**src/rtl/reg_cmd_sequencer.sv**
```systemverilog
// Command sequencer between the link word stream and the register block: parses headers,
// issues select/write/read strobes per register and returns read data plus a status word.
module reg_cmd_sequencer (
  input  logic        clk,
  input  logic        reset,
  input  logic [31:0] rx_word,
  input  logic        rx_valid,
  output logic        rx_ready,
  output logic [31:0] tx_word,
  output logic        tx_valid,
  input  logic        tx_ready,
  output logic [31:0] reg_data,
  output logic        reg_num_le,
  output logic        reg_wr_en,
  output logic        reg_rd_en,
  input  logic [31:0] reg_rd_data,
  input  logic        illegal_reg_num,
  output logic        busy
);

  typedef enum logic [3:0] {
    StIdle,
    StDecode,
    StSel,
    StChk,
    StWdata,
    StWr,
    StRd,
    StRwait,
    StRpush,
    StDrain,
    StStatus
  } state_e;

  localparam logic [3:0] OpWrite = 4'h1;
  localparam logic [3:0] OpRead  = 4'h2;

  state_e      state_q, state_d;
  logic [3:0]  opcode_q, opcode_d;
  logic [5:0]  count_q, count_d;
  logic [21:0] cur_reg_q, cur_reg_d;
  logic [5:0]  done_q, done_d;
  logic [5:0]  drain_q, drain_d;
  logic        bad_op_q, bad_op_d;
  logic        zero_cnt_q, zero_cnt_d;
  logic        ill_reg_q, ill_reg_d;
  logic        rx_ready_q, rx_ready_d;
  logic [31:0] tx_word_q;
  logic        tx_valid_q;
  logic [31:0] reg_data_q;
  logic        rx_fire, tx_fire, is_write, ok_d;
  logic [31:0] status_d;

  assign rx_fire  = rx_valid && rx_ready_q;
  assign tx_fire  = tx_valid_q && tx_ready;
  assign is_write = (opcode_q == OpWrite);

  always_comb begin
    state_d    = state_q;
    opcode_d   = opcode_q;
    count_d    = count_q;
    cur_reg_d  = cur_reg_q;
    done_d     = done_q;
    drain_d    = drain_q;
    bad_op_d   = bad_op_q;
    zero_cnt_d = zero_cnt_q;
    ill_reg_d  = ill_reg_q;
    unique case (state_q)
      StIdle: begin
        if (rx_fire) begin
          opcode_d   = rx_word[31:28];
          count_d    = rx_word[27:22];
          cur_reg_d  = rx_word[21:0];
          done_d     = '0;
          bad_op_d   = 1'b0;
          zero_cnt_d = 1'b0;
          ill_reg_d  = 1'b0;
          state_d    = StDecode;
        end
      end
      StDecode: begin
        if (opcode_q != OpWrite && opcode_q != OpRead) begin
          bad_op_d = 1'b1;
          state_d  = StStatus;
        end else if (count_q == 6'd0) begin
          zero_cnt_d = 1'b1;
          state_d    = StStatus;
        end else begin
          state_d = StSel;
        end
      end
      StSel: state_d = StChk;
      StChk: begin
        if (illegal_reg_num) begin
          ill_reg_d = 1'b1;
          if (is_write) begin
            // Words for the current and all later registers are still pending on rx.
            drain_d = count_q - done_q;
            state_d = StDrain;
          end else begin
            state_d = StStatus;
          end
        end else begin
          state_d = is_write ? StWdata : StRd;
        end
      end
      StWdata: begin
        if (rx_fire) state_d = StWr;
      end
      StWr: begin
        done_d    = done_q + 6'd1;
        cur_reg_d = cur_reg_q + 22'd1;
        state_d   = (done_d == count_q) ? StStatus : StSel;
      end
      StRd:    state_d = StRwait;
      StRwait: state_d = StRpush;
      StRpush: begin
        if (tx_fire) begin
          done_d    = done_q + 6'd1;
          cur_reg_d = cur_reg_q + 22'd1;
          state_d   = (done_d == count_q) ? StStatus : StSel;
        end
      end
      StDrain: begin
        if (rx_fire) begin
          drain_d = drain_q - 6'd1;
          if (drain_q == 6'd1) state_d = StStatus;
        end
      end
      StStatus: begin
        if (tx_fire) state_d = StIdle;
      end
      default: state_d = StIdle;
    endcase
  end

  assign ok_d       = ~(bad_op_d | zero_cnt_d | ill_reg_d);
  assign status_d   = {opcode_d, count_d, done_d, 12'b0, bad_op_d, zero_cnt_d, ill_reg_d, ok_d};
  assign rx_ready_d = (state_d == StIdle) || (state_d == StWdata) || (state_d == StDrain);

  always_ff @(posedge clk) begin
    if (reset) begin
      state_q    <= StIdle;
      opcode_q   <= '0;
      count_q    <= '0;
      cur_reg_q  <= '0;
      done_q     <= '0;
      drain_q    <= '0;
      bad_op_q   <= 1'b0;
      zero_cnt_q <= 1'b0;
      ill_reg_q  <= 1'b0;
      rx_ready_q <= 1'b0;
      tx_word_q  <= '0;
      tx_valid_q <= 1'b0;
      reg_data_q <= '0;
    end else begin
      state_q    <= state_d;
      opcode_q   <= opcode_d;
      count_q    <= count_d;
      cur_reg_q  <= cur_reg_d;
      done_q     <= done_d;
      drain_q    <= drain_d;
      bad_op_q   <= bad_op_d;
      zero_cnt_q <= zero_cnt_d;
      ill_reg_q  <= ill_reg_d;
      rx_ready_q <= rx_ready_d;

      if (state_d == StSel) begin
        reg_data_q <= {10'b0, cur_reg_d};
      end else if (state_q == StWdata && rx_fire) begin
        reg_data_q <= rx_word;
      end

      // Later assignments override the handshake clear when a new word is loaded.
      if (tx_fire) tx_valid_q <= 1'b0;
      if (state_q == StRwait) begin
        tx_word_q  <= reg_rd_data;
        tx_valid_q <= 1'b1;
      end
      if (state_d == StStatus && state_q != StStatus) begin
        tx_word_q  <= status_d;
        tx_valid_q <= 1'b1;
      end
    end
  end

  assign rx_ready   = rx_ready_q;
  assign tx_word    = tx_word_q;
  assign tx_valid   = tx_valid_q;
  assign reg_data   = reg_data_q;
  assign reg_num_le = (state_q == StSel);
  assign reg_wr_en  = (state_q == StWr);
  assign reg_rd_en  = (state_q == StRd);
  assign busy       = (state_q != StIdle);

endmodule

```
**config.mk**
```make
export PLATFORM = asap7
export DESIGN_NAME = reg_cmd_sequencer
export DESIGN_NICKNAME = d
export VERILOG_FILES = /design/src/rtl/reg_cmd_sequencer.sv
export SDC_FILE = /design/constraint.sdc
export NUM_CORES = 1
export LEC_CHECK = 0
export ABC_AREA = 0
export BUFFER_PORTS_ARGS = -buffer_cell BUFx2_ASAP7_75t_R
export CORE_MARGIN = 3
export CORE_UTILIZATION = 60
export CORNER = WC
export CTS_CLUSTER_SIZE = 8
export DETAILED_ROUTE_END_ITERATION = 10
export GPL_ROUTABILITY_DRIVEN = 0
export PLACE_DENSITY = 0.82
export SLEW_MARGIN = 20
export SYNTH_ARGS = -nofsm -noshare
export SYNTH_HDL_FRONTEND = slang
export SYNTH_SLANG_ARGS = --single-unit
```
**constraint.sdc**
```tcl
# times in ps, capacitances in fF
create_clock -name clk -period 1060 [get_ports clk]
set_input_delay 212 -clock clk [delete_from_list [all_inputs] [get_ports clk]]
set_output_delay 212 -clock clk [all_outputs]
set_load 0.5 [all_outputs]
```
==> impl_metrics.ini, run 1 <==
[clock_network]
post_cts_resized = 0
cts-root-buf = BUFx4
cts_tree = built
insertion_delay_ps = 125
h-tree-depth = 4
post-cts-setup-buffers = 0
path_clk_slew_ps = 21
clock-sinks = 117
numCtsBuffers = 17
clockBufferDepth = 2
hold_buffers = 0

[timing]
period_share_pct = 81.6
fin_worst_skew_ps = 11.2
slew_headroom_pct = 26.3
min_period_ps = 865
setup-violations-final = 0
tightestPinTransition_ps = 236
slew_violations = 0
fmax_mhz = 1160
hold_viol_final = 0
tns_ps = 0
rsz0062_at_grt = false

[setup_path]
r2r_start = state_q[3]
regToRegSetupSlack_ps = 195
crit_path_start_kind = flop
reg2reg_depth = 7
cp_common_cell = INVx1
crit_slowest_cell = OA22x2
worstSetupEndpointType = flop
path_cells = INVx1, OR4x1, INVx1, AO21x1, OA22x2, NOR2x1, OA211x2
cp.arrival_ps = 975
worstPathMaxFanout = 33
rr_endpoint = tx_word[12]
required_ps = 1170
crit_type = reg2reg
cpPeakStageDelay_ps = 155

[logic_synthesis]
syn-num-nets = 898
async_flop_share_pct = 0
syn_inst = 825
ys.flop_type = DFFHQNx1
synth_area_leaders = DFFHQNx1 34%, BUFx2 6.2%, OA211x2 6.1%, INVx1 5.0%, AO21x1 4.2%
yosys.area.top_type = DFFHQNx1
ys_seq_area_share_pct = 34.3
synth_cell_types = 33
syn_area_per_cell_um2 = 0.121
synth-seq-cells = 117
syn_area_um2 = 99.6
yosys_warnings = 1
synth_top_area_share_pct = 34.3

[layout]
final_common_cell = BUFx2
final_cell_mix = 142 x BUFx2, 117 x DFFHQNx1, 113 x INVx1
drive_gt1_share_pct = 39.1
final_util_pct = 70.2
fin_nets = 972
n_antenna_cell = 0
area_growth_pct = 12.6

[pwr]
total_leakage_power_nw = 1570
max-vdd-ir-drop_mv = 1.56
cellInternalPower_mw = 0.265
p_switching_mw = 0.118
p_comb_share_pct = 30.1
switching_share_pct = 30.8
clockPowerShare_pct = 33.9
pwr_density_cell_nw_per_um2 = 3430
seqPwrFrac_pct = 36.0

[global_routing]
grt_pass1_wl_mm = 3.76
grt_pass1_vias = 7217
track_usage_pct = 8.09
grt_max_degree = 46
grt-ovfl-total = 0

[routing]
viasPerCell = 7.80
drt_first_pass_iters = 4
antenna_left = 0
vias = 7836
wl_per_cell_um = 2.45
drtIter0Drc = 206
wl_mm = 2.46
drcViolationCount = 0

[run]
cap_violations = 0

[hold_path]
min_to = tx_word[1]
hp-start = tx_word[1]
hp-class = reg2reg
holdPathStages = 2

[place]
dp_hpwl_mm = 1.89
portBuffers = 138

[outcome]
status = finished clean

[floorplan]
dieArea_um2 = 356
die_w_um = 18.9
start_util_pct = 62.4
row_count = 46
io_pins = 139
die_h_um = 18.9
core-area_um2 = 160
cells in the mapped netlist (all sizes together), types with 4 or more instances:
| cell | instances |
|---|---|
| OAI21 | 4 |
| AO32 | 32 |
| AND2 | 36 |
| BUF | 91 |
| AO21 | 48 |
| AO221 | 5 |
| OA31 | 11 |
| FA | 4 |
| OR2 | 32 |
| OA211 | 52 |
| INV | 114 |
| OA22 | 7 |
| AND4 | 7 |
| OR3 | 34 |
| AND5 | 6 |
| DFFHQN | 117 |
| AOI21 | 36 |
| NOR2 | 43 |
| NOR3 | 4 |
| NAND2 | 42 |
| AOI22 | 12 |
| OA21 | 25 |
| OR4 | 18 |
| AND3 | 24 |
| XNOR2 | 12 |
area by class of cell:
type,instances,area [um2]
clock inverter,6,0.539
fill,834,47.5
sequential,117,34.1
multi-input combinational,503,53.6
inverter,114,5.00
tap,92,2.68
clock buffer,26,5.41
timing repair buffer,146,10.8
worst max-delay path: cells and delay by family, from the launching register on:
kind / cells / cell delay (ps)
compound gates: 3 / 370
buf+inv: 2 / 131
flops: 1 / 130
simple gates: 2 / 215
metal layers:
| metal | wire length (um) | part of all wire, % | vias up | track usage [%] |
|---|---|---|---|---|
| M7 | 0 | 0 | - | 0 |
| M6 | 0 | 0 | 0 | 0 |
| M5 | 165 | 6.7 | 0 | 3.56 |
| M4 | 381 | 15 | 128 | 4.77 |
| M3 | 1150 | 47 | 638 | 15.6 |
| M2 | 762 | 31 | 4107 | 15.7 |
| M1 | - | - | 2963 | - |
state kept, by name (all words and copies together), names as in the netlist, 4 cells and up:
| name | flops |
|---|---|
| cur_reg_q | 22 |
| tx_word | 32 |
| opcode_q | 4 |
| reg_data | 32 |
| state_q | 4 |
| drain_q | 6 |
| count_q | 6 |
| done_q | 6 |
stage by stage:
step                power [mW]  worst slack [ps]  std cells  hold slack (ps)  area, um2
CTS                      0.385               214       1002             97.6        112
finish                   0.385               195       1004             96.8        112
floorplan                0.238               458        825             93.4       99.6
global placement         0.254               247        970             96.2        106
detailed placement       0.256               227        970             96.9        106
global route             0.395               171       1004              100        112
kinds of logic after synthesis:
kind of cell	count (synthesis)	share of synthesized area (%)
simple gates	250	23.0
compound gates	237	28.1
buf+inv	205	11.9
fa+ha+maj	4	0.820
flops	117	34.3
xor+xnor	12	1.93
power groups by stage:
stage | Sequential [mW] | Clock, mW | Combinational (mW)
after floorplan | 0.138 | 0 | 0.100
after global placement | 0.141 | 0 | 0.113
after detailed placement | 0.142 | 0 | 0.114
after CTS | 0.138 | 0.131 | 0.115
after global routing | 0.139 | 0.134 | 0.122
final | 0.138 | 0.130 | 0.116
worst max path at each step:
stage | to | startpoint | cells after the start
finish | tx_word[12] | state_q[3] | 7
global route | tx_word[12] | state_q[3] | 7
CTS | tx_word[12] | state_q[3] | 7
detailed placement | tx_word[5] | state_q[3] | 7
floorplan | tx_word[10] | tx_ready | 9
global placement | tx_word[15] | state_q[3] | 7
(Power assumes the default switching activity.)
==> run 2, diff against run 1 <==
--- a/config.mk
+++ b/config.mk
@@ -8,12 +8,12 @@
 export ABC_AREA = 0
 export BUFFER_PORTS_ARGS = -buffer_cell BUFx2_ASAP7_75t_R
 export CORE_MARGIN = 3
-export CORE_UTILIZATION = 60
+export CORE_UTILIZATION = 52
 export CORNER = WC
 export CTS_CLUSTER_SIZE = 8
 export DETAILED_ROUTE_END_ITERATION = 10
 export GPL_ROUTABILITY_DRIVEN = 0
-export PLACE_DENSITY = 0.82
+export PLACE_DENSITY = 0.75
 export SLEW_MARGIN = 20
 export SYNTH_ARGS = -nofsm -noshare
 export SYNTH_HDL_FRONTEND = slang
==> constraint.sdc (replaced) <==
# times in ps, capacitances in fF
create_clock -name clk -period 760 [get_ports clk]
set_input_delay 152 -clock clk [delete_from_list [all_inputs] [get_ports clk]]
set_output_delay 152 -clock clk [all_outputs]
set_load 0.5 [all_outputs]
==> impl_metrics.ini, run 2 (synthesized netlist as in run 1, its figures left out) <==
[floorplan]
core-area_um2 = 186
io_pins = 139
die_h_um = 19.8
die_w_um = 19.8
start_util_pct = 53.6
row_count = 50
dieArea_um2 = 393

[routing]
wl_mm = 2.48
drtIter0Drc = 218
vias = 7602
viasPerCell = 7.50
drt_first_pass_iters = 6
antenna_left = 0
drcViolationCount = 0
wl_per_cell_um = 2.45

[pwr]
pwr_density_cell_nw_per_um2 = 4670
max-vdd-ir-drop_mv = 1.88
seqPwrFrac_pct = 36.5
switching_share_pct = 31.1
clockPowerShare_pct = 32.2
total_leakage_power_nw = 1560
cellInternalPower_mw = 0.359
p_switching_mw = 0.163
p_comb_share_pct = 31.3

[clock_network]
cts-root-buf = BUFx4
post_cts_resized = 0
hold_buffers = 0
post-cts-setup-buffers = 0
clockBufferDepth = 2
h-tree-depth = 4
cts_tree = built
clock-sinks = 117
path_clk_slew_ps = 21
numCtsBuffers = 17
insertion_delay_ps = 123

[timing]
fmax_mhz = 1360
tns_ps = 0
min_period_ps = 733
tightestPinTransition_ps = 232
hold_viol_final = 0
slew_headroom_pct = 27.5
period_share_pct = 96.5
slew_violations = 0
fin_worst_skew_ps = 7.85
setup-violations-final = 0
rsz0062_at_grt = false

[setup_path]
crit_path_start_kind = flop
crit_type = reg2reg
worstSetupEndpointType = flop
rr_endpoint = tx_word[12]
required_ps = 871
cp-startpoint = state_q[0]
reg2reg_depth = 6
worstPathMaxFanout = 33
regToRegSetupSlack_ps = 27
r2r_start = state_q[0]
cp.arrival_ps = 844

[layout]
design_area_um2 = 112
fin_nets = 975
final_common_cell = BUFx2
final_cell_mix = 147 x BUFx2, 117 x DFFHQNx1, 113 x INVx1
area_growth_pct = 12.5
layout.cells.non_filler = 1014
drive_gt1_share_pct = 39.3
n_antenna_cell = 0

[place]
dp.cells = 983
dp_hpwl_mm = 1.87
dpl_cell_area_um2 = 107
portBuffers = 138

[global_routing]
grt_pass1_wl_mm = 3.70
track_usage_pct = 7.45
grt_max_degree = 45
grt-ovfl-total = 0
grt_pass1_vias = 6905

[run]
cap_violations = 0

[hold_path]
min_to = tx_word[17]
holdPathStages = 3
hp-class = in2reg
hp-start = reg_rd_data[17]

[outcome]
status = finished clean
run 2: changes by cell type in the layout (fill, tap and decap cells not counted), sizes merged:
cell,change
INV,-1
BUF,+3
run 2: final cells by class:
class                           count  area, um2
Fill cell                        1050       73.9
Multi-Input combinational cell    503       53.6
Sequential cell                   117       34.1
Timing Repair Buffer              149       10.9
Clock buffer                       26       5.06
Inverter                          114       5.00
Tap cell                          100       2.92
Clock inverter                      5      0.365
run 2: worst max-delay path, stage by stage (launching register included):
cell      delay, ps
DFFHQNx1        136
OR4x1           124
INVx1            53
AO21x1           76
OA22x2          138
NOR2x1          101
OA211x2          87
run 2: power groups by stage:
| stage | Combinational (mW) | Clock [mW] | Sequential (mW) |
|---|---|---|---|
| detailed placement | 0.163 | 0 | 0.196 |
| finish | 0.164 | 0.169 | 0.191 |
| floorplan | 0.139 | 0 | 0.193 |
| CTS | 0.164 | 0.169 | 0.191 |
| global route | 0.173 | 0.175 | 0.192 |
| global placement | 0.163 | 0 | 0.196 |
run 2: worst max-delay path by stage:
stage                  endpoint  cells after the start
finish              tx_word[12]                      6
global route        tx_word[12]                      6
CTS                 tx_word[12]                      6
detailed placement  tx_word[13]                      6
global placement     tx_word[8]                      6
floorplan            drain_q[5]                     15
run 2: layer usage:
layer,up-vias,routed length [um],GRT usage [%],share of wire (%)
M1,2968,-,-,-
M2,3993,862,15.6,35
M3,530,1110,13.8,45
M4,111,344,3.71,14
M5,0,164,3.42,6.6
M6,0,0,0,0
M7,-,0,0,0
run 2: metrics by stage:
step / utilization (%) / hold WS, ps / power (mW) / setup slack, ps
6_report: 60.2 / 63.8 / 0.523 / 26.9
2_1_floorplan: - / 93.4 / 0.332 / 167
3_3_place_gp: 57.3 / 95.7 / 0.359 / 55.8
4_1_cts: 60.2 / 59.9 / 0.524 / 38.5
3_5_place_dp: 57.3 / 95.6 / 0.359 / 47.9
5_1_grt: 60.2 / 57.3 / 0.539 / 3.16
==> run 3, diff against run 2 <==
--- a/config.mk
+++ b/config.mk
@@ -7,6 +7,7 @@
 export LEC_CHECK = 0
 export ABC_AREA = 0
 export BUFFER_PORTS_ARGS = -buffer_cell BUFx2_ASAP7_75t_R
+export CORE_ASPECT_RATIO = 0.75
 export CORE_MARGIN = 3
 export CORE_UTILIZATION = 52
 export CORNER = WC
==> impl_metrics.ini, run 3 (synthesized netlist as in run 1, its figures left out) <==
[outcome]
status = finished clean

[routing]
drtIter0Drc = 216
viasPerCell = 7.81
drcViolationCount = 0
wl_per_cell_um = 2.60
drt_first_pass_iters = 4
vias = 7851
antenna_left = 0
wl_mm = 2.61

[timing]
slew_violations = 0
tightestPinTransition_ps = 234
fmax_mhz = 1500
slew_headroom_pct = 26.9
period_share_pct = 87.9
fin_worst_skew_ps = 8.36
min_period_ps = 668
rsz0062_at_grt = false
hold_slack_ps = 61.9
setup-violations-final = 0
hold_viol_final = 0
tns_ps = 0

[clock_network]
cts-root-buf = BUFx4
clock-sinks = 117
insertion_delay_ps = 125
post-cts-setup-buffers = 0
clockBufferDepth = 2
hold_buffers = 0
numCtsBuffers = 17
path_clk_slew_ps = 23
cts_tree = built
h-tree-depth = 4
post_cts_resized = 0

[floorplan]
die_w_um = 22.0
start_util_pct = 53.8
row_count = 43
die_h_um = 18.0
io_pins = 139
dieArea_um2 = 395
core-area_um2 = 185

[global_routing]
grt_max_degree = 45
grt-ovfl-total = 0
grt_pass1_vias = 7052
grt_pass1_wl_mm = 3.89
track_usage_pct = 7.74

[pwr]
max-vdd-ir-drop_mv = 2.34
p_total_mw = 0.530
total_leakage_power_nw = 1580
pwr_density_cell_nw_per_um2 = 4690

[setup_path]
cp.arrival_ps = 782
required_ps = 873
path_cells = INVx1, OR3x1, AND3x1, NOR2x1, AOI21x1, OR4x1, OA211x2
crit_path_start_kind = flop
worstPathMaxFanout = 15
worstSetupEndpointType = flop
crit_slowest_cell = DFFHQNx1
crit_type = reg2reg
cpPeakStageDelay_ps = 143

[layout]
fin_nets = 979
area_growth_pct = 13.7
final_cell_mix = 148 x BUFx2, 117 x DFFHQNx1, 113 x INVx1
n_antenna_cell = 0
drive_gt1_share_pct = 39.6
final_common_cell = BUFx2

[hold_path]
hp-class = in2reg

[run]
cap_violations = 0

[place]
portBuffers = 138
dp_hpwl_mm = 2.01
run 3: cell count changes in the layout (fill, tap and decap cells not counted), sizes merged:
cell     delta
BUF         -2
INV         +2
CKINVDC     +5
run 3: power breakdown:
part | leakage (nW) | switching (mW) | internal (mW)
sequential | 299 | 0.0164 | 0.175
combinational | 1170 | 0.0876 | 0.0745
clock | 112 | 0.0719 | 0.103
run 3: layer usage:
| layer | part of all wire (%) | routed length (um) | GRT usage (%) | up-vias |
|---|---|---|---|---|
| M1 | - | - | - | 2977 |
| M2 | 36 | 929 | 17.1 | 4146 |
| M3 | 41 | 1060 | 12.8 | 615 |
| M4 | 18 | 482 | 5.75 | 111 |
| M5 | 5.4 | 142 | 2.68 | 2 |
| M6 | 0 | 0 | 0 | 0 |
| M7 | 0 | 0 | 0 | - |
run 3: per-stage QoR:
step	setup slack (ps)	cells	util, %	cell area, um2
4_1_cts	104	1005	61.2	113
5_1_grt	69.6	1005	61.2	113
2_1_floorplan	167	825	-	99.6
3_3_place_gp	120	971	57.5	106
6_report	91.8	1005	61.2	113
3_5_place_dp	112	973	57.6	107
run 3: layout make-up:
type / count / area [um2]
repair buffers: 153 / 11.3
fillers: 1027 / 71.8
clock inverters: 12 / 2.29
multi-input cells: 503 / 53.6
flip-flops and latches: 117 / 34.1
inverters: 114 / 5.00
well taps: 86 / 2.51
clock buffers: 20 / 4.36
run 3: worst paths after layout:
check | cells after the start | to | slack (ps) | startpoint
max reg2reg | 7 | reg_data[16] | 92 | state_q[0]
min reg2reg | 2 | tx_word[18] | 97 | tx_word[18]
max | 7 | reg_data[16] | 92 | state_q[0]
min | 3 | tx_word[19] | 62 | reg_rd_data[19]
run 3: worst max-delay path, delay by kind of cell (launching register included):
family | cells | cell delay (ps)
flops | 1 | 143
buf+inv | 1 | 71
compound gates | 2 | 103
simple gates | 4 | 338
